--- src/rtl/warp_issue_scheduler_pkg.sv ---
// ---------------------------------------------------------------------------
// sp_pkg: shared sizes, instruction field slices, flag bits, scheduler states
// Revision: 1.0
// ---------------------------------------------------------------------------
`default_nettype none

package sp_pkg;

  localparam int NUM_WARPS = 32;
  localparam int WID_W     = 5;
  localparam int INST_W    = 63;

  localparam int RD_MSB     = 62;
  localparam int RD_LSB     = 58;
  localparam int RS1_MSB    = 57;
  localparam int RS1_LSB    = 53;
  localparam int RS2_MSB    = 52;
  localparam int RS2_LSB    = 48;
  localparam int OPCODE_MSB = 47;
  localparam int OPCODE_LSB = 40;
  localparam int IMM_MSB    = 39;
  localparam int IMM_LSB    = 8;
  localparam int FLAGS_MSB  = 7;
  localparam int FLAGS_LSB  = 0;

  localparam int FLAG_WR_GPR  = 0;
  localparam int FLAG_WR_UNIR = 1;
  localparam int FLAG_WR_PC   = 2;
  localparam int FLAG_WR_PRED = 3;

  typedef enum logic [1:0] {
    SEL    = 2'd0,
    READ   = 2'd1,
    ISSUE  = 2'd2,
    COMMIT = 2'd3
  } sched_state_t;

endpackage

`default_nettype wire

--- src/rtl/warp_issue_scheduler_rr_arbiter.sv ---
// ---------------------------------------------------------------------------
// rr_arbiter: combinational round-robin pick, first request at or above ptr
// Revision: 1.0
// ---------------------------------------------------------------------------
`default_nettype none

module rr_arbiter #(
  parameter int N = 32,
  parameter int W = 5
) (
  input  logic [N-1:0] req,
  input  logic [W-1:0] ptr,
  output logic [N-1:0] grant,
  output logic [W-1:0] grant_idx
);

  always_comb begin
    grant_idx = '0;
    // Descending scans leave the lowest hit; the second pass overrides the
    // wrap-around fallback with the lowest request at or above ptr.
    for (int i = N - 1; i >= 0; i--) begin
      if (req[i]) grant_idx = W'(i);
    end
    for (int i = N - 1; i >= 0; i--) begin
      if (req[i] && (i >= int'(ptr))) grant_idx = W'(i);
    end
    grant = '0;
    if (|req) grant[grant_idx] = 1'b1;
  end

endmodule

`default_nettype wire

--- src/rtl/warp_issue_scheduler.sv ---
// ---------------------------------------------------------------------------
// warp_issue_scheduler: round-robin warp pick, buffer read, issue handshake
// and single-cycle commit pulse back to the instruction buffer/scoreboard.
// Revision: 1.0
// ---------------------------------------------------------------------------
`default_nettype none

module warp_issue_scheduler
  import sp_pkg::*;
(
  input  logic                 clk,
  input  logic                 rst,
  input  logic [NUM_WARPS-1:0] warp_ready_mask,
  input  logic [INST_W-1:0]    instruction_buffer,
  output logic [WID_W-1:0]     target_warp,
  output logic                 s_tvalid_schedular,
  output logic [4:0]           target_gpr_in,
  output logic [4:0]           target_unir_in,
  output logic                 target_is_pc,
  output logic                 target_is_pred,
  output logic                 m_tvalid,
  input  logic                 m_tready,
  output logic [WID_W-1:0]     m_warp_id,
  output logic [INST_W-1:0]    m_inst
);

  sched_state_t state;
  sched_state_t state_nxt;

  logic [WID_W-1:0]     rr_ptr;
  logic [NUM_WARPS-1:0] grant;
  logic [WID_W-1:0]     pick;
  logic                 handshake;
  logic [4:0]           inst_rd;
  logic [7:0]           inst_flags;

  rr_arbiter #(
    .N (NUM_WARPS),
    .W (WID_W)
  ) u_rr_arbiter (
    .req       (warp_ready_mask),
    .ptr       (rr_ptr),
    .grant     (grant),
    .grant_idx (pick)
  );

  assign handshake  = (state == ISSUE) && m_tready;
  assign inst_rd    = m_inst[RD_MSB:RD_LSB];
  assign inst_flags = m_inst[FLAGS_MSB:FLAGS_LSB];

  always_ff @(posedge clk) begin
    if (rst) state <= SEL;
    else     state <= state_nxt;
  end

  always_comb begin
    state_nxt = state;
    case (state)
      SEL:     if (|grant) state_nxt = READ;
      READ:    state_nxt = warp_ready_mask[target_warp] ? ISSUE : SEL;
      ISSUE:   if (m_tready) state_nxt = COMMIT;
      COMMIT:  state_nxt = SEL;
      default: state_nxt = SEL;
    endcase
  end

  always_comb begin
    m_tvalid           = (state == ISSUE);
    s_tvalid_schedular = (state == COMMIT);
  end

  always_ff @(posedge clk) begin
    if (rst) begin
      target_warp <= '0;
      rr_ptr      <= '0;
      m_inst      <= '0;
      m_warp_id   <= '0;
    end else begin
      case (state)
        SEL: if (|grant) target_warp <= pick;
        READ: begin
          // target_warp became the buffer read address one cycle ago, so the
          // head entry is valid on instruction_buffer now.
          if (warp_ready_mask[target_warp]) begin
            m_inst    <= instruction_buffer;
            m_warp_id <= target_warp;
          end
        end
        COMMIT: rr_ptr <= target_warp + 1'b1;
        default: ;
      endcase
    end
  end

  // Reservation fields live only for the commit cycle that follows acceptance.
  always_ff @(posedge clk) begin
    if (rst || !handshake) begin
      target_gpr_in  <= '0;
      target_unir_in <= '0;
      target_is_pc   <= 1'b0;
      target_is_pred <= 1'b0;
    end else begin
      target_gpr_in  <= inst_flags[FLAG_WR_GPR]  ? inst_rd : 5'd0;
      target_unir_in <= inst_flags[FLAG_WR_UNIR] ? inst_rd : 5'd0;
      target_is_pc   <= inst_flags[FLAG_WR_PC];
      target_is_pred <= inst_flags[FLAG_WR_PRED];
    end
  end

endmodule

`default_nettype wire

--- config.mk ---
export PLATFORM = asap7
export DESIGN_NAME = warp_issue_scheduler
export DESIGN_NICKNAME = d
export VERILOG_FILES = /design/src/rtl/warp_issue_scheduler_pkg.sv /design/src/rtl/warp_issue_scheduler_rr_arbiter.sv /design/src/rtl/warp_issue_scheduler.sv
export SDC_FILE = /design/constraint.sdc
export NUM_CORES = 1
export LEC_CHECK = 0
export BUFFER_PORTS_ARGS = -buffer_cell BUFx2_ASAP7_75t_R
export CAP_MARGIN = 15
export CORE_MARGIN = 2
export CORE_UTILIZATION = 57
export CORNER = BC
export CTS_CLUSTER_DIAMETER = 20
export CTS_CLUSTER_SIZE = 30
export DETAILED_ROUTE_END_ITERATION = 6
export HOLD_SLACK_MARGIN = 5.0
export PLACE_DENSITY = 0.92
export SLEW_MARGIN = 20
export SYNTH_ARGS = -nofsm -noshare
export SYNTH_HDL_FRONTEND = slang
export SYNTH_SLANG_ARGS = --single-unit
--- constraint.sdc ---
# times in ps, capacitances in fF
create_clock -name clk -period 830 [get_ports clk]
set_clock_uncertainty 20 [all_clocks]
set_input_delay 0 -clock clk [delete_from_list [all_inputs] [get_ports clk]]
set_output_delay 0 -clock clk [all_outputs]
set_load 1 [all_outputs]
--- asap7_excerpts/config.mk ---
# Some lines of asap7/config.mk
# The design's config.mk overrides what is set with ?=.
export DONT_USE_CELLS          = *x1p*_ASAP7* *xp*_ASAP7*
export DONT_USE_CELLS          += SDF* ICG*
export IO_PLACER_H             ?= M4
export IO_PLACER_V             ?= M5
export MIN_ROUTING_LAYER       ?= M2
export MIN_CLK_ROUTING_LAYER   ?= M4
export MAX_ROUTING_LAYER       ?= M7
--- asap7_excerpts/tech.lef ---
# Some lines of asap7/lef/asap7_tech_1x_201209.lef
LAYER M2
  TYPE ROUTING ;
  DIRECTION HORIZONTAL ;
  WIDTH 0.018 ;
  PITCH 0.045 0.036 ;
END M2
LAYER M3
  TYPE ROUTING ;
  DIRECTION VERTICAL ;
  PITCH 0.036 ;
  WIDTH 0.018 ;
END M3
LAYER M4
  TYPE ROUTING ;
  DIRECTION HORIZONTAL ;
  PITCH 0.048 ;
  WIDTH 0.024 ;
END M4
LAYER M5
  TYPE ROUTING ;
  DIRECTION VERTICAL ;
  PITCH 0.048 ;
  WIDTH 0.024 ;
END M5
LAYER M6
  TYPE ROUTING ;
  DIRECTION HORIZONTAL ;
  PITCH 0.064 ;
  WIDTH 0.032 ;
END M6
LAYER M7
  TYPE ROUTING ;
  DIRECTION VERTICAL ;
  PITCH 0.064 ;
  WIDTH 0.032 ;
  TYPE ROUTING ;
  DIRECTION VERTICAL ;
END M7
# Some lines of asap7/lef/asap7sc7p5t_28_R_1x_220121a.lef
SITE asap7sc7p5t
  CLASS CORE ;
  SIZE 0.054 BY 0.270 ;
END asap7sc7p5t
--- asap7_excerpts/setRC.tcl ---
# Some lines of asap7/setRC.tcl
# kohm/um and fF/um, for estimates until the routed wires are extracted.
set_layer_rc -layer M2 -resistance 4.62311E-02 -capacitance 1.84542E-01
set_layer_rc -layer M3 -resistance 3.63251E-02 -capacitance 1.53955E-01
set_layer_rc -layer M4 -resistance 2.03083E-02 -capacitance 1.89434E-01
set_layer_rc -layer M5 -resistance 1.93005E-02 -capacitance 1.71593E-01
set_layer_rc -layer M6 -resistance 1.18619E-02 -capacitance 1.76146E-01
set_layer_rc -layer M7 -resistance 1.25311E-02 -capacitance 1.47030E-01
set_wire_rc -signal -resistance 3.23151E-02 -capacitance 1.73323E-01
set_wire_rc -clock -resistance 5.13971E-02 -capacitance 1.44549E-01
--- asap7_excerpts/cells.lib ---
/* Excerpt of the cell library that the flow read, with its values unchanged. Cells: for some kinds
   of gate, the type with the most instances after synthesis of run 1. It also covers part of the
   worst setup path after layout of run 1. Some of that path's arcs have their delay table, in full.
   The other tables are samples, cut to their first index points. Units and nominal conditions, the
   same in each file, are given once. Everything else is left out. */
/* asap7/lib/NLDM/asap7sc7p5t_INVBUF_RVT_FF_nldm_220122.lib.gz */
library (asap7sc7p5t_INVBUF_RVT_FF_nldm_211120) {
  delay_model : table_lookup;
  capacitive_load_unit (1,ff);
  leakage_power_unit : "1pW";
  time_unit : "1ps";
  voltage_unit : "1V";
  nom_temperature : 0;
  nom_voltage : 0.77;
  operating_conditions (PVT_0P77V_0C) {
    process : 1;
    temperature : 0;
    voltage : 0.77;
  }
  lu_table_template (delay_template_7x7_x1) {
    variable_1 : input_net_transition;
    variable_2 : total_output_net_capacitance;
  }
  cell (BUFx2_ASAP7_75t_R) {
    area : 0.0729;
    pin (Y) {
      direction : output;
      function : "A";
      max_capacitance : 92.16;
      timing () {
        related_pin : "A";
        timing_sense : positive_unate;
        timing_type : combinational;
        cell_rise (delay_template_7x7_x1) {
          index_1 ("5, 10, 20, 40, 80, 160, 320");
          index_2 ("1.44, 2.88, 5.76, 11.52, 23.04, 46.08, 92.16");
          values ( \
            "12.833, 15.1458, 19.2469, 27.0069, 42.2618, 72.6543, 133.354", \
            "14.375, 16.6819, 20.7855, 28.5441, 43.7948, 74.1835, 134.892", \
            "17.1077, 19.4002, 23.4934, 31.2509, 46.5124, 76.8973, 137.61", \
            "20.8177, 23.184, 27.2907, 35.1222, 50.3904, 80.7705, 141.482", \
            "25.6039, 28.1015, 32.3042, 40.0777, 55.4388, 85.8452, 146.558", \
            "31.6728, 34.398, 38.8072, 46.5747, 61.8341, 92.0182, 152.527", \
            "38.4882, 41.6179, 46.4592, 54.3858, 69.8277, 100.137, 160.306" \
          );
        }
      }
    }
    pin (A) {
      direction : input;
      capacitance : 0.577042;
    }
  }
  cell (INVx1_ASAP7_75t_R) {
    area : 0.04374;
    leakage_power () {
      value : 32.6162;
    }
    pin (Y) {
      direction : output;
      function : "!A";
      max_capacitance : 46.08;
    }
    pin (A) {
      direction : input;
      capacitance : 0.683716;
    }
  }
}
/* asap7/lib/NLDM/asap7sc7p5t_SIMPLE_RVT_FF_nldm_211120.lib.gz */
library (asap7sc7p5t_SIMPLE_RVT_FF_nldm_250407) {
  lu_table_template (delay_template_7x7) {
    variable_1 : input_net_transition;
    variable_2 : total_output_net_capacitance;
  }
  cell (NAND2x1_ASAP7_75t_R) {
    area : 0.08748;
    cell_leakage_power : 73.0228;
    leakage_power () {
      value : 73.0228;
    }
    pin (Y) {
      direction : output;
      function : "(!A) + (!B)";
      max_capacitance : 46.08;
      timing () {
        related_pin : "A";
        timing_sense : negative_unate;
        timing_type : combinational;
        cell_fall (delay_template_7x7) {
          index_1 ("5, 10, 20, 40, 80, 160, 320");
          index_2 ("0.72, 1.44, 2.88, 5.76, 11.52, 23.04, 46.08");
          values ( \
            "5.66927, 7.16922, 10.1039, 15.9125, 27.5107, 50.6501, 96.9405", \
            "6.52672, 8.19198, 11.166, 17.006, 28.6087, 51.7564, 98.1068", \
            "7.63134, 9.55224, 12.9468, 19.0134, 30.6546, 53.8143, 100.117", \
            "8.94421, 11.3913, 15.4823, 22.4075, 34.6387, 57.8623, 104.193", \
            "9.953, 13.2663, 18.6856, 27.2252, 41.2865, 65.868, 112.31", \
            "9.6086, 14.2916, 21.6946, 33.1222, 50.7565, 79.1378, 128.274", \
            "6.20106, 12.6839, 22.9249, 38.5928, 61.92, 97.5273, 154.559" \
          );
        }
      }
    }
    pin (A) {
      direction : input;
      capacitance : 1.07898;
    }
    pin (B) {
      direction : input;
      capacitance : 1.08055;
    }
  }
  cell (OR3x1_ASAP7_75t_R) {
    area : 0.08748;
    pin (Y) {
      direction : output;
      function : "(A) + (B) + (C)";
      max_capacitance : 46.08;
      timing () {
        related_pin : "C";
        timing_sense : positive_unate;
        timing_type : combinational;
        cell_fall (delay_template_7x7) {
          index_1 ("5, 10, 20, 40, 80, 160, 320");
          index_2 ("0.72, 1.44, 2.88, 5.76, 11.52, 23.04, 46.08");
          values ( \
            "19.7481, 22.3152, 26.5745, 33.9556, 47.627, 74.3527, 127.546", \
            "20.6325, 23.1986, 27.4568, 34.8433, 48.5186, 75.2448, 128.466", \
            "22.3352, 24.8895, 29.1497, 36.5426, 50.231, 76.9363, 130.167", \
            "24.8863, 27.5249, 31.9081, 39.4055, 53.1461, 79.8719, 133.097", \
            "28.8688, 31.6153, 36.1276, 43.787, 57.6517, 84.5071, 137.781", \
            "35.5537, 38.5003, 43.2339, 51.0964, 65.1403, 92.0723, 145.468", \
            "46.9844, 50.262, 55.4162, 63.687, 78.1133, 105.19, 158.615" \
          );
        }
      }
    }
    pin (A) {
      direction : input;
      capacitance : 0.653695;
    }
    pin (B) {
      direction : input;
      capacitance : 0.613187;
    }
    pin (C) {
      direction : input;
      capacitance : 0.646268;
    }
  }
}
/* asap7/lib/NLDM/asap7sc7p5t_SEQ_RVT_FF_nldm_220123.lib */
library (asap7sc7p5t_SEQ_RVT_FF_nldm_220123) {
  power_lut_template (passive_power_template_7x1) {
    variable_1 : input_transition_time;
  }
  cell (DFFHQNx1_ASAP7_75t_R) {
    area : 0.2916;
    leakage_power () {
      value : 150.698;
    }
    pin (QN) {
      direction : output;
      function : "IQN";
      max_capacitance : 46.08;
    }
    pin (CLK) {
      direction : input;
      capacitance : 0.52201;
      internal_power () {
        when : "(!D * !QN)";
        fall_power (passive_power_template_7x1) {
          index_1 ("5, 10");
          values ( \
            "0.729938, 0.724046" \
          );
        }
      }
    }
    pin (D) {
      direction : input;
      capacitance : 0.62135;
    }
    ff (IQN,IQNN) {
      clocked_on : "CLK";
      next_state : "!D";
    }
  }
}
## Word level (Yosys, flattened, before mapping)

Cells that the tools add are included.

| cells by class | value |
|---|---|
| add/subtract/negate cells | 1 |
| $lt $le $gt $ge | 34 |
| equal/unequal tests | 5 |
| muxes and demuxes | 72 |
| bitwise gates (word level) | 2 |
| reductions and logical operators | 43 |

Operators by type and width:

| operator | number |
|---|---|
| $mux W5 | 63 |
| $ge A5 B5 Y1 const A | 15 |
| $reduce_or A32 Y1 | 2 |
| $ge A4 B5 Y1 const A | 8 |
| $logic_and A1 B1 Y1 | 33 |
| $mux W32 | 1 |
| $ge A3 B5 Y1 const A | 4 |
| $lt A5 B6 Y1 const B | 2 |
| $ge A1 B5 Y1 const A | 2 |
| $ge A2 B5 Y1 const A | 2 |
| $pmux W2 S4 | 1 |
| $mux W2 | 3 |
| $reduce_and A2 Y1 | 3 |
| $add A5 B1 Y5 const B | 1 |
| $bmux W1 S5 | 1 |
| $demux W1 S5 | 1 |
| $ge A5 B1 Y1 const B | 1 |
| $eq A2 B2 Y1 const B | 2 |
| $reduce_or A2 Y1 | 2 |
| $eq A2 B1 Y1 const B | 1 |
| $logic_not A2 Y1 | 1 |
| $mux W1 | 2 |
| $ne A2 B1 Y1 const B | 1 |
| $ne A2 B2 Y1 const B | 1 |
| 3 further kinds | 4 |

| storage, ports and cells | value |
|---|---|
| flip-flop bits (word level) | 92 |
| bits of input ports | 98 |
| word-level logic and storage cells | 166 |

## Logic depth before layout (Yosys ltp)

Gate-level depths: netlist of run 1.

| logic depth | value |
|---|---|
| word-level depth | 71 |
| mapped depth | 14 |

## By module

A second synthesis of run 1 with hierarchy kept.

| second synthesis, totals | value |
|---|---|
| cells, all modules | 767 |
| area, all modules | 91.912 um^2 |

Modules (own cells, without submodules):

| module | times used | cells each | area an instance (um^2) | sequential area each (um^2) |
|---|---|---|---|---|
| warp_issue_scheduler | 1 | 484 | 64.633 | 26.827 |
| rr_arbiter | 1 | 283 | 27.279 | 0.000 |

## Worst setup path after synthesis of run 1

Ideal clock, no wire load.

| timing | value |
|---|---|
| kind | register to register |
| start point | reg target_warp[0] |
| end point | reg m_inst[26] |
| arrival | 272.2 ps |
| data required time | 799.9 ps |
| path slack | 527.7 ps |
| stages on the path, launching flop included | 14 |
| path buffers | 5 |
| period minus slack after synthesis | 302.3 ps |
| path through | DFFHQNx1 -> BUFx3 -> BUFx3 -> NAND2x1 -> OA211x2 -> OA21x2 -> AO21x1 -> OA211x2 -> OR3x1 -> OR2x2 -> BUFx3 -> BUFx6f -> BUFx3 -> OA211x2 |

| between the ends | value |
|---|---|
| longest elaborated chain between the ends | 3 |

Ends and longest elaborated chain:

| element | line | text |
|---|---|---|
| from (decl) | warp_issue_scheduler.sv:15 | `output logic [WID_W-1:0] target_warp,` |
| from (signal assigned) | warp_issue_scheduler.sv:80 | `SEL: if (\|grant) target_warp <= pick;` |
| $bmux W1 S5 | warp_issue_scheduler.sv:84 | `if (warp_ready_mask[target_warp]) begin` |
| $mux W1 (implied by the code) | warp_issue_scheduler.sv:84 |  |
| $reduce_and A2 Y1 (no source line) | n/a |  |
| to (signal assigned) | warp_issue_scheduler.sv:85 | `m_inst <= instruction_buffer;` |
| to (decl) | warp_issue_scheduler.sv:24 | `output logic [INST_W-1:0] m_inst` |

Every way passes these cells. The select of a mux whose other input is x is not followed.
A chain may end at the register's enable or synchronous reset.

## Final worst setup path of run 1

| timing | value |
|---|---|
| start point | reg target_warp[0] |
| end point | reg m_inst[39] |

The elaborated chain is that of the path after synthesis.

## The excerpt's cells in the synthesized netlist of run 1

Instances and area:

| cell | number | area (um^2) |
|---|---|---|
| INVx1 | 127 | 5.555 |
| NAND2x1 | 93 | 8.136 |
| DFFHQNx1 | 92 | 26.827 |
| BUFx2 | 25 | 1.822 |
| OR3x1 | 21 | 1.837 |
| types not in the excerpt (32) | 305 | 31.930 |
| all cells | 663 | 76.108 |

## Cell delays on the worst setup path of the routed design of run 1

Loads are pin plus wire capacitance. Wire resistance can move a delay away from a plain table lookup.

| start of the path | value |
|---|---|
| kind | register to register |
| clock arrival at the launching flip-flop | 49.6 ps |

Arc by arc:

| cell | timing arc | edge in and out | wire delay to the input (ps) | input slew (ps) | output load (fF) | cell delay (ps) | arrival at the output (ps) |
|---|---|---|---|---|---|---|---|
| DFFHQNx1 | CLK to QN | rise to fall | 0.0 | 22.4 | 32.38 | 115.8 | 165.4 |
| INVx2 | A to Y | fall to rise | 1.5 | 177.9 | 5.38 | 38.4 | 205.4 |
| NAND2x1 | A to Y | rise to fall | 0.3 | 49.9 | 1.15 | 10.8 | 216.5 |
| OA211x2 | B to Y | fall to fall | 0.1 | 13.2 | 1.59 | 28.4 | 245.0 |
| OA21x2 | A2 to Y | fall to fall | 0.2 | 12.8 | 0.73 | 17.9 | 263.2 |
| AO21x1 | B to Y | fall to fall | 0.1 | 6.3 | 1.08 | 16.3 | 279.5 |
| OA211x2 | A2 to Y | fall to fall | 0.2 | 9.7 | 1.20 | 23.0 | 302.7 |
| OR3x1 | C to Y | fall to fall | 0.1 | 10.7 | 2.23 | 25.5 | 328.4 |
| OR2x4 | A to Y | fall to fall | 0.3 | 17.1 | 31.69 | 45.1 | 373.8 |
| BUFx16f | A to Y | fall to fall | 3.3 | 51.3 | 61.96 | 29.2 | 406.3 |
| BUFx16f | A to Y | fall to fall | 17.8 | 65.0 | 47.43 | 30.7 | 454.8 |
| NAND2x1 | B to Y | fall to rise | 20.7 | 68.9 | 1.38 | 20.9 | 496.4 |
| OA211x2 | B to Y | rise to rise | 0.3 | 23.7 | 0.64 | 22.1 | 518.9 |
| BUFx2 | A to Y | rise to rise | 0.0 | 8.9 | 1.14 | 13.5 | 532.4 |

| at the end point | value |
|---|---|
| arrival | 532.6 ps |
| data required time | 854.3 ps |
| path slack | 321.7 ps |

==> results of run 1 <==
-- metal layers --
layer	GRT usage [%]	vias up	share of wire [%]
M7	0.1407	-	0.15
M6	0	6	0.37
M5	4.898	19	7.8
M4	4.322	356	21
M3	28.29	1733	45
M2	28.75	4823	25
M1	-	3188	-
-- sequential cells by signal, summed over array words and instances (netlist names) --
signal          cells
m_inst             63
m_warp_id           5
rr_ptr              5
state               2
target_gpr_in       5
target_is_pc        1
target_is_pred      1
target_unir_in      5
target_warp         5
-- logic make-up after synthesis --
| kind of cell | share of synthesized area (%) |
|---|---|
| and+or+nand+nor | 25.29 |
| AOI/OAI and AO/OA | 27.11 |
| buffers and inverters | 11.72 |
| DFF | 35.25 |
| xor gates and xnor gates | 0.6322 |
-- layout make-up --
type	instances	area (µm²)	share of cell area (%)
well taps	84	2.449	2.094
clock inverters	1	0.1021	0.08724
clock buffers	15	2.697	2.306
repair buffers	526	38.86	33.21
flip-flops and latches	92	26.83	22.93
multi-input cells	402	40.39	34.52
inverters	129	5.672	4.848
-- worst register-to-register path, delay by kind of cell, from the launching register on --
| kind | cells | stage delay [ps] |
|---|---|---|
| buf+inv | 4 | 135 |
| simple gates | 4 | 124 |
| flops | 1 | 116 |
| compound gates | 5 | 109 |
-- power by group through the flow --
stage	clock network [mW]	logic (mW)	registers (mW)
2_1_floorplan	0	0.0974	0.212
3_3_place_gp	0	0.130	0.217
3_5_place_dp	0	0.133	0.218
4_1_cts	0.148	0.160	0.211
5_1_grt	0.159	0.199	0.215
6_report	0.158	0.197	0.215
-- how the worst max path moves through the flow --
stage	slack (ps)	endpoint	cells after the start	start
floorplan	528	m_inst[26]	13	target_warp[0]
global placement	382	m_inst[36]	9	target_warp[0]
detailed placement	376	m_inst[15]	10	target_warp[0]
CTS	360	m_inst[15]	11	target_warp[0]
global route	327	m_inst[39]	13	target_warp[0]
finish	322	m_inst[39]	13	target_warp[0]
-- placed cells by master, fill, tap and decap left out, drive strengths merged --
master | netlist | routed
BUF | 40 | 541
INV | 129 | 130
NAND2 | 94 | 94
OA211 | 92 | 92
DFFHQN | 92 | 92
AO21 | 38 | 38
NOR2 | 38 | 38
OA21 | 31 | 31
OR3 | 24 | 24
OR2 | 21 | 21
AND3 | 14 | 14
AND2 | 10 | 10
OR4 | 8 | 8
AO221 | 7 | 7
OAI21 | 3 | 3
AND4 | 3 | 3
AOI211 | 3 | 3
AO32 | 3 | 3
XNOR2 | 2 | 2
AOI21 | 2 | 2
AO22 | 2 | 2
AOI22 | 2 | 2
NOR3 | 1 | 1
OR5 | 1 | 1
XOR2 | 1 | 1
AOI221 | 1 | 1
OAI22 | 1 | 1
-- cells in the mapped netlist, types with 3 or more instances --
cell type	instances	area, µm²
AND2x2	10	0.8748
AND3x1	13	1.137
AND4x1	3	0.3062
AO21x1	37	3.237
AO221x1	6	0.8748
AO32x1	3	0.3499
AOI211x1	3	0.5249
BUFx2	25	1.823
BUFx3	13	1.137
DFFHQNx1	92	26.83
INVx1	127	5.555
NAND2x1	93	8.136
NOR2x1	36	3.149
OA211x2	92	10.73
OA21x2	31	3.164
OAI21x1	3	0.3499
OR2x2	20	1.750
OR3x1	21	1.837
OR3x2	3	0.3062
OR4x1	8	0.8165
-- through the flow --
| step | instances | area, µm² | power, mW | worst slack (ps) |
|---|---|---|---|---|
| 6_report | 1249 | 117.0 | 0.5703 | 321.7 |
| 5_1_grt | 1249 | 117.0 | 0.5722 | 326.5 |
| 4_1_cts | 1090 | 104.9 | 0.5191 | 359.8 |
| 3_5_place_dp | 892 | 88.84 | 0.3505 | 375.9 |
| 3_3_place_gp | 892 | 88.84 | 0.3474 | 382.2 |
| 2_1_floorplan | 663 | 76.11 | 0.3097 | 527.7 |
-- timing repair --
item / in CTS / in global routing
hold endpoints to repair: 85 / 80
setup endpoints to repair: 0 / 0
hold buffers: 182 / 157
==> results.md, run 1 <==
* Status: finished clean
* Hold slack at 5.429 ps
* Worst Path Buf+Inv at 4
* I/O Pins at 185
* Syn Nets at ~760
* Port bufs at approximately 180
* Post-synth ARST share at 0%
* Sw Ratio at a little under a third
* Total GRT Usage at between 10% and 20%
* Post-route ant nets at 0
* Int Pwr at roughly 0.39 mW
* Die W at 15.56 µm
* M2 wire length at 1.018 mm
* Core Util, Final at between 80 and 90%
* Largest net degree at the start of global routing at around 140
* Vias in the first global route at 7389
* Distinct cells, synth at 37
* Worst setup SP type: register
* Routed wl M4 at around 850 µm
* Vias at 10125
* Initial core utilization at 58.35%
* ANT cells at 0
* Yosys reg bits at 92
* Worst setup path class: reg2reg
* CP max stage delay at between 100 and 150 ps
* Total CTS buffers at 9
* Reg2reg setup slack at between 300 and 400 ps
* Pin slew with the least headroom to its limit at ~210 ps
* Flop pwr share at around 38%
* Clk root buf: BUFx4
* Max-cap violations at 0
* Worst hold path cell count at 6
* Synthesis warning total at 1
* Worst skew pair latency at roughly 50 ps
* CTS clock-pin slew for the worst setup and hold paths at 24 ps
* Post-Route Setup TNS at 0 ps
* Cell mode on critical path: OA211x2
* Cell Pwr Density at just under 5000 mW/mm²
* Proportion of layout cells with a drive suffix above 1 at about three fifths
* Fin crit share at between 60% and 70%
* CTS tree: built
* Placer congestion estimate at about 0.58
* M3 WL post-DR at 1.825 mm
* Total Wirelength at 4.030 mm
* CP cell instances: INVx2 -> NAND2x1 -> OA211x2 -> OA21x2 -> AO21x1 -> OA211x2 -> OR3x1 -> OR2x4 -> BUFx16f -> BUFx16f -> NAND2x1 -> OA211x2 -> BUFx2
* Clock power share at 27.8%
* Tmin final at a little over 500 ps
* Gate power share at around 35%
* Area of the core at about 130 µm²
* Slowest stage cell, crit path: DFFHQNx1
* DRC Markers at 0
* Std cell rows at 42
* Die height at 15.56 µm
* Synth-to-layout area growth at 53.72%
* Die footprint at between 200 and 250 µm²
* Fin. Hold Viols at 0
* Synth Area per Inst at roughly 0.11 µm²
* Post-cts sizing count at 0
* Dominant synthesized flop cell: DFFHQNx1
* Sink Count at 92
* Clk buf depth at 2
* Delay-heaviest family, CP: flip-flops
* First-pass GRT wire length at about 4.2 mm
* Register area share after synthesis at about a third
* Max_slew headroom at between 30% and 40%
* Dpl hpwl at roughly 1.6 mm
* Leakage at approximately 73 nW
* Wire per inst at ~3.2 µm
* Remaining Overflow, GRT at 0
* VDD IR-drop max at roughly 2100 µV
* Final setup fails at 0
* Vias per inst at 8.106
* Worst Path Required at 854 ps
* RSZ-0062 raised after global routing: no
* Iter 0 DRT Violations at roughly 490
* Element type at the critical path end: register
* R2r startpoint: target_warp[0]
* Hold_sp: warp_ready_mask[31]
* Count of final max-slew check failures at 0
* P_sw at approximately 0.18 mW
* H-Tree Depth at 3
* Crit path max fanout at 60
* HP Class: in2reg
* Drt first pass iters at 4
* Maximum clock frequency at 1.967 GHz
* Critical Path AT at roughly 530 ps
* Worst r2r path cells at 13
* Hold path endpoint: target_warp[3]
* Nets at 1258
* Cells after synthesis at around 660
* Worst r2r dst: m_inst[39]
* Netlist Area Pre-Place at 76.11 µm²
* Layout fillers at ~280
* Postcts setup bufs at 0
Power figures use the tool's default switching activity.
==> inputs of run 2 (changes only) <==
--- a/config.mk
+++ b/config.mk
@@ -5,16 +5,17 @@
 export SDC_FILE = /design/constraint.sdc
 export NUM_CORES = 1
 export LEC_CHECK = 0
+export ABC_AREA = 1
 export BUFFER_PORTS_ARGS = -buffer_cell BUFx2_ASAP7_75t_R
 export CAP_MARGIN = 15
 export CORE_MARGIN = 2
-export CORE_UTILIZATION = 57
+export CORE_UTILIZATION = 53
 export CORNER = BC
 export CTS_CLUSTER_DIAMETER = 20
 export CTS_CLUSTER_SIZE = 30
 export DETAILED_ROUTE_END_ITERATION = 6
 export HOLD_SLACK_MARGIN = 5.0
-export PLACE_DENSITY = 0.92
+export PLACE_DENSITY = 0.86
 export SLEW_MARGIN = 20
 export SYNTH_ARGS = -nofsm -noshare
 export SYNTH_HDL_FRONTEND = slang
==> constraint.sdc (replaced) <==
# times in ps, capacitances in fF
create_clock -name clk -period 520 [get_ports clk]
set_clock_uncertainty 20 [all_clocks]
set_input_delay 0 -clock clk [delete_from_list [all_inputs] [get_ports clk]]
set_output_delay 0 -clock clk [all_outputs]
set_load 1 [all_outputs]
==> run 2 against run 1 <==
Against the previous run:
- register-to-register slack got worse by 230 ps
- non-clock buffer count rose by 56
- synthesized cell count is 0.30% higher
- hold slack worse by 0.84 ps
- sequential power rose by 52%
- core utilization shrank 2.7 points
- routed wire length is 9.1% lower
==> results.md, run 2 <==
* Hold slack at about 4.6 ps
* Placer congestion estimate at 0.5974
* Fin crit share at between 80% and 90%
* Vias in the first global route at about 7100
* Cells after synthesis at 665
* Cts hold-fix bufs at ~190
* Drt first pass iters at 6
* Tmin final at 431.5 ps
* Crit path max fanout at 37
* Most area-hungry cell type in the Yosys netlist: DFFHQNx1
* Worst r2r dst: m_inst[36]
* Post-Route Setup TNS at 0 ps
* Wire per inst at 2.776 µm
* Power Total at ~0.8 mW
* Total CTS buffers at 9
* Vias per inst at approximately 7.3
* DRC Markers at 0
* HP Class: in2reg
* Status: finished clean
* Element type at the critical path end: register
* Register area share after synthesis at a little over a third
* Pin slew with the least headroom to its limit at ~240 ps
* RSZ-0062 raised after global routing: no
* Cell Pwr Density at between 6000 and 7000 mW/mm²
* Nets at ~1300
* I/O Pins at between 150 and 200
* Leakage at about 76 nW
* Distinct cells, synth at 27
* Total Wirelength at 3.662 mm
* Synth area leaders: DFFHQNx1, OA21x2, INVx1
* CTS tree: built
* Worst Path Required at about 540 ps
* Die W at 15.95 µm
* Critical Path AT at 454 ps
* Commonest non-fill, non-tap cell in the layout: BUFx2
* Core Util, Final at between 80% and 90%
* Max reg flops at between 60 and 70
* Count of final max-slew check failures at 0
* Total GRT Usage at 11.71%
* Worst setup path class: reg2reg
* Iter 0 DRT Violations at 263
* First-pass GRT wire length at around 3.7 mm
* Die height at around 16 µm
* Largest net degree at the start of global routing at just under 80
* Slowest stage cell, crit path: DFFHQNx1
* Synth Area per Inst at about 0.11 µm²
* Post-route ant nets at 0
* Commonest cells after routing, fill and taps aside: BUFx2, OA21x2, INVx1, DFFHQNx1, NOR2x1
* Max-cap violations at 0
* Clk buf depth at 2
* CP Launch Point: target_warp[0]
* Synthesis warning total at 1
* Most frequent cells after synthesis: OA21x2, INVx1, DFFHQNx1
* CTS clock-pin slew for the worst setup and hold paths at between 20 and 25 ps
* Port bufs at around 180
* Fin. Hold Viols at 0
* Top-area cell type share of the netlist area at 35.45%
* Dpl hpwl at between 1.5 and 2 mm
* CP cell instances: INVx1 -> NOR2x1 -> AO221x1 -> AND2x2 -> AO21x1 -> AO21x1 -> OA211x2 -> AND2x2 -> INVx2 -> BUFx3 -> OA21x2 -> BUFx2
* Maximum clock frequency at 2.318 GHz
* Synth-to-layout area growth at 58.62%
* Worst r2r path cells at 12
* Worst setup SP type: register
* Worst Setup EP: m_inst[36]
* Syn Nets at roughly 760
* Post-cts sizing count at 0
* Initial core utilization at 54.87%
* Final setup fails at 0
* Netlist Area Pre-Place at about 76 µm²
* ANT cells at 0
* CP max stage delay at 64 ps
* Worst skew pair latency at approximately 54 ps
* Yosys reg bits at slightly above 90
* VDD IR-drop max at around 3700 µV
* Die footprint at about 250 µm²
* Max_slew headroom at between 20% and 30%
* Postcts setup bufs at 0
* Post-synth ARST share at 0%
* Area of the core at roughly 140 µm²
* Top reg by flops: m_inst
* Dominant synthesized flop cell: DFFHQNx1
* Final WS setup at 88.54 ps
* Reg2reg setup slack at 89 ps
* Vias at between 9000 and 10000
* H-Tree Depth at 3
* Remaining Overflow, GRT at 0
* Dpl ws at between 100 and 150 ps
* Sink Count at 92
* R2r startpoint: target_warp[0]
* Clk root buf: BUFx4
* Std cell rows at 43
* Proportion of layout cells with a drive suffix above 1 at approximately 66%
* Most common cell in the netlist: OA21x2
==> run 2: area by class of cell <==
type | count | area (µm²)
fill | 376 | 17.88
tap | 86 | 2.508
multi-input combinational | 387 | 39.67
timing repair buffer | 582 | 42.47
clock inverter | 4 | 0.4228
clock buffer | 11 | 1.108
sequential | 92 | 26.83
inverter | 157 | 7.042
==> run 2: worst max-delay path, delay by kind of cell, from the launching register on <==
family | cells | cell delay [ps]
compound gates | 5 | 109
simple gates | 3 | 72
flops | 1 | 64
buf+inv | 4 | 142
==> run 2: how the worst min path moves through the flow <==
stage                                 startpoint             end  cells past startpoint
after floorplan           instruction_buffer[59]      m_inst[59]                      1
after global placement                       rst  target_warp[4]                      2
after detailed placement                     rst  target_warp[4]                      2
after CTS                 instruction_buffer[23]      m_inst[23]                      2
after global routing      instruction_buffer[20]      m_inst[20]                      7
final                     instruction_buffer[20]      m_inst[20]                      7
==> run 2: cells by family after synthesis <==
kind of cell / synth area share (%)
buffers and inverters: 12.14
AOI/OAI and AO/OA: 36.27
DFF: 35.45
xor gates and xnor gates: 0.8476
and+or+nand+nor: 15.30
==> run 2: through the flow <==
step | cell area (µm²) | instances
global route | 120.1 | 1319
detailed placement | 89.73 | 909
floorplan | 75.68 | 665
global placement | 89.73 | 909
CTS | 104.9 | 1111
finish | 120.1 | 1319
==> run 2: power by group <==
| part | total (mW) | switching, mW | internal (mW) |
|---|---|---|---|
| Sequential | 0.326 | 0.0170 | 0.309 |
| Clock | 0.166 | 0.111 | 0.0554 |
| Combinational | 0.330 | 0.151 | 0.179 |
==> run 2: metal layers <==
| layer | routed length, µm | up-vias | GRT usage, % |
|---|---|---|---|
| M1 | - | 3279 | - |
| M2 | 960 | 4804 | 23.95 |
| M3 | 1740 | 1312 | 24.92 |
| M4 | 651 | 287 | 4.092 |
| M5 | 301 | 6 | 3.691 |
| M6 | 2 | 2 | 0 |
| M7 | 5 | - | 0 |
==> inputs of run 3 (changes only) <==
--- a/config.mk
+++ b/config.mk
@@ -9,13 +9,13 @@
 export BUFFER_PORTS_ARGS = -buffer_cell BUFx2_ASAP7_75t_R
 export CAP_MARGIN = 15
 export CORE_MARGIN = 2
-export CORE_UTILIZATION = 53
+export CORE_UTILIZATION = 48
 export CORNER = BC
 export CTS_CLUSTER_DIAMETER = 20
 export CTS_CLUSTER_SIZE = 30
 export DETAILED_ROUTE_END_ITERATION = 6
 export HOLD_SLACK_MARGIN = 5.0
-export PLACE_DENSITY = 0.86
+export PLACE_DENSITY = 0.83
 export SLEW_MARGIN = 20
 export SYNTH_ARGS = -nofsm -noshare
 export SYNTH_HDL_FRONTEND = slang
==> constraint.sdc (replaced) <==
# times in ps, capacitances in fF
create_clock -name clk -period 372 [get_ports clk]
set_clock_uncertainty 20 [all_clocks]
set_input_delay 0 -clock clk [delete_from_list [all_inputs] [get_ports clk]]
set_output_delay 0 -clock clk [all_outputs]
set_load 1 [all_outputs]
==> run 3 against run 2 <==
Against the previous run:
- worst setup slack worse by 77 ps
- non-clock buffer count up 8
- largest cell class unchanged
- largest power group unchanged
- sequential share of layout area down 0.42 points
- count of clock-buffer cells in the layout unchanged
- highest routed layer unchanged
- combinational power up 40%
==> results.md, run 3 (same netlist as run 2, synthesis figures left out) <==
* Remaining Overflow, GRT at 0
* Port bufs at around 180
* R2r startpoint: target_warp[0]
* Final setup fails at 0
* Die footprint at about 270 µm²
* Largest net degree at the start of global routing at 70
* DR top layer: M7
* Total CTS buffers at 9
* I/O Pins at about 190
* Post-Route Setup TNS at 0 ps
* Fin crit share at a little over nine tenths
* Placer congestion estimate at between 0.5 and 0.6
* Area of the core at around 150 µm²
* Tmin final at between 300 and 400 ps
* Reg2reg setup slack at roughly 11 ps
* Synth-to-layout area growth at 61.63%
* Std cell rows at 45
* Proportion of layout cells with a drive suffix above 1 at ~67%
* Drt first pass iters at 4
* CP Launch Point: target_warp[0]
* Wire per inst at 2.673 µm
* Max_slew headroom at approximately 62%
* Worst Setup EP: m_inst[13]
* Postcts setup bufs at 0
* Sink Count at 92
* Pin slew with the least headroom to its limit at 121.8 ps
* Cell mode on critical path: OA21x2
* Post-cts sizing count at 0
* Crit path max fanout at 69
* First-pass GRT wire length at ~4 mm
* Slowest stage cell, crit path: DFFHQNx1
* Initial core utilization at about 50%
* Routed wl M4 at 654 µm
* Total GRT Usage at a little over a tenth
* Die W at approximately 17 µm
* Worst Path Buf+Inv at 4
* Core Util, Final at between 80% and 90%
* VDD IR-drop max at 4640 µV
* Commonest cells after routing, fill and taps aside: BUFx2, OA21x2, INVx1, DFFHQNx1, NOR2x1
* Critical Path AT at between 300 and 400 ps
* Clk root buf: BUFx4
* Top reg by flops: m_inst
* Cell Pwr Density at 10030 mW/mm²
* CTS tree: built
* CP Depth at 13
* Fin. Hold Viols at 0
* Worst r2r path cells at 13
* H-Tree Depth at 3
* Worst setup path class: reg2reg
* CP cell instances: INVx1 -> BUFx3 -> OA21x2 -> AO221x1 -> AND2x2 -> AO21x1 -> AO21x1 -> OA211x2 -> AND2x2 -> BUFx6f -> OA21x2 -> OA21x2 -> BUFx2
* Iter 0 DRT Violations at 320
* ANT cells at 0
* Status: finished clean
* Max-cap violations at 0
* DRC Markers at 0
* Delay-heaviest family, CP: compound AO/OA/AOI/OAI gates
* Worst r2r dst: m_inst[13]
* Maximum clock frequency at between 2 and 3 GHz
* Max reg flops at 63
* M2 wire length at roughly 1.1 mm
* CP max stage delay at between 50 and 60 ps
* Nets at 1335
* Element type at the critical path end: register
* Die height at about 17 µm
* Commonest non-fill, non-tap cell in the layout: BUFx2
* Vias in the first global route at a little over 7000
* Post-route ant nets at 0
* Worst skew pair latency at 52 ps
* Vias per inst at 7.246
* Worst setup SP type: register
* Dpl hpwl at about 1.7 mm
* HP Class: in2reg
* Total Wirelength at approximately 3.6 mm
* Clk buf depth at 2
* Leakage at about 78 nW
* Cts hold-fix bufs at between 150 and 200
* M3 WL post-DR at between 1.5 and 2 mm
* RSZ-0062 raised after global routing: no
* CTS clock-pin slew for the worst setup and hold paths at 26 ps
* Worst Path Required at 403 ps
* Vias at 9652
* Count of final max-slew check failures at 0
==> run 3: cell types whose count changed in the layout (fill, tap and decap cells not counted), sizes merged <==
| cell | change |
|---|---|
| INV | -1 |
| CKINVDC | +2 |
| BUF | +8 |
==> run 3: per-layer routing <==
metal | vias to the layer above | GRT usage (%)
M1 | 3296 | -
M2 | 4896 | 23.42
M3 | 1290 | 22.08
M4 | 160 | 4.926
M5 | 6 | 2.778
M6 | 4 | 0
M7 | - | 0
==> run 3: how the worst min path moves through the flow <==
stage          slack (ps)  cells past startpoint              to              startpoint
6_report                6                      7       m_inst[3]   instruction_buffer[3]
5_1_grt                 6                      7       m_inst[3]   instruction_buffer[3]
4_1_cts               -57                      2      m_inst[35]  instruction_buffer[35]
3_5_place_dp           -4                      2  target_warp[0]                     rst
3_3_place_gp           -5                      2  target_warp[4]                     rst
2_1_floorplan         -14                      1      m_inst[59]  instruction_buffer[59]
==> run 3: layout make-up <==
type / instances / area (µm²)
fill: 412 / 29.23
multi-input combinational: 387 / 39.67
clock inverter: 5 / 1.064
tap: 90 / 2.624
inverter: 157 / 7.042
clock buffer: 11 / 1.793
timing repair buffer: 590 / 43.30
sequential: 92 / 26.83
==> run 3: worst reg2reg max path, stage by stage, from the launching register on <==
cell and delay (ps):
DFFHQNx1 55, INVx1 23, BUFx3 25, OA21x2 19, AO221x1 22, AND2x2 16
AO21x1 15, AO21x1 15, OA211x2 21, AND2x2 19, BUFx6f 23, OA21x2 60
OA21x2 14, BUFx2 15
==> run 3: power breakdown <==
group / total (mW) / internal (mW) / switching [mW]
logic: 0.461 / 0.250 / 0.211
registers: 0.453 / 0.432 / 0.0214
clock network: 0.313 / 0.145 / 0.168
total: 1.23 / 0.827 / 0.400
==> run 3: per-stage QoR <==
| stage | total power [mW] | hold WS, ps | setup WS, ps | area, µm² | std cells |
|---|---|---|---|---|---|
| 6_report | 1.227 | 5.907 | 11.21 | 122.3 | 1332 |
| 5_1_grt | 1.242 | 5.631 | 4.251 | 122.3 | 1332 |
| 4_1_cts | 1.127 | -56.65 | 28.40 | 107.1 | 1123 |
| 3_5_place_dp | 0.7819 | -4.279 | 12.28 | 90.45 | 918 |
| 3_3_place_gp | 0.7789 | -4.836 | 16.66 | 90.45 | 918 |
| 2_1_floorplan | 0.6904 | -14.43 | 45.28 | 75.68 | 665 |
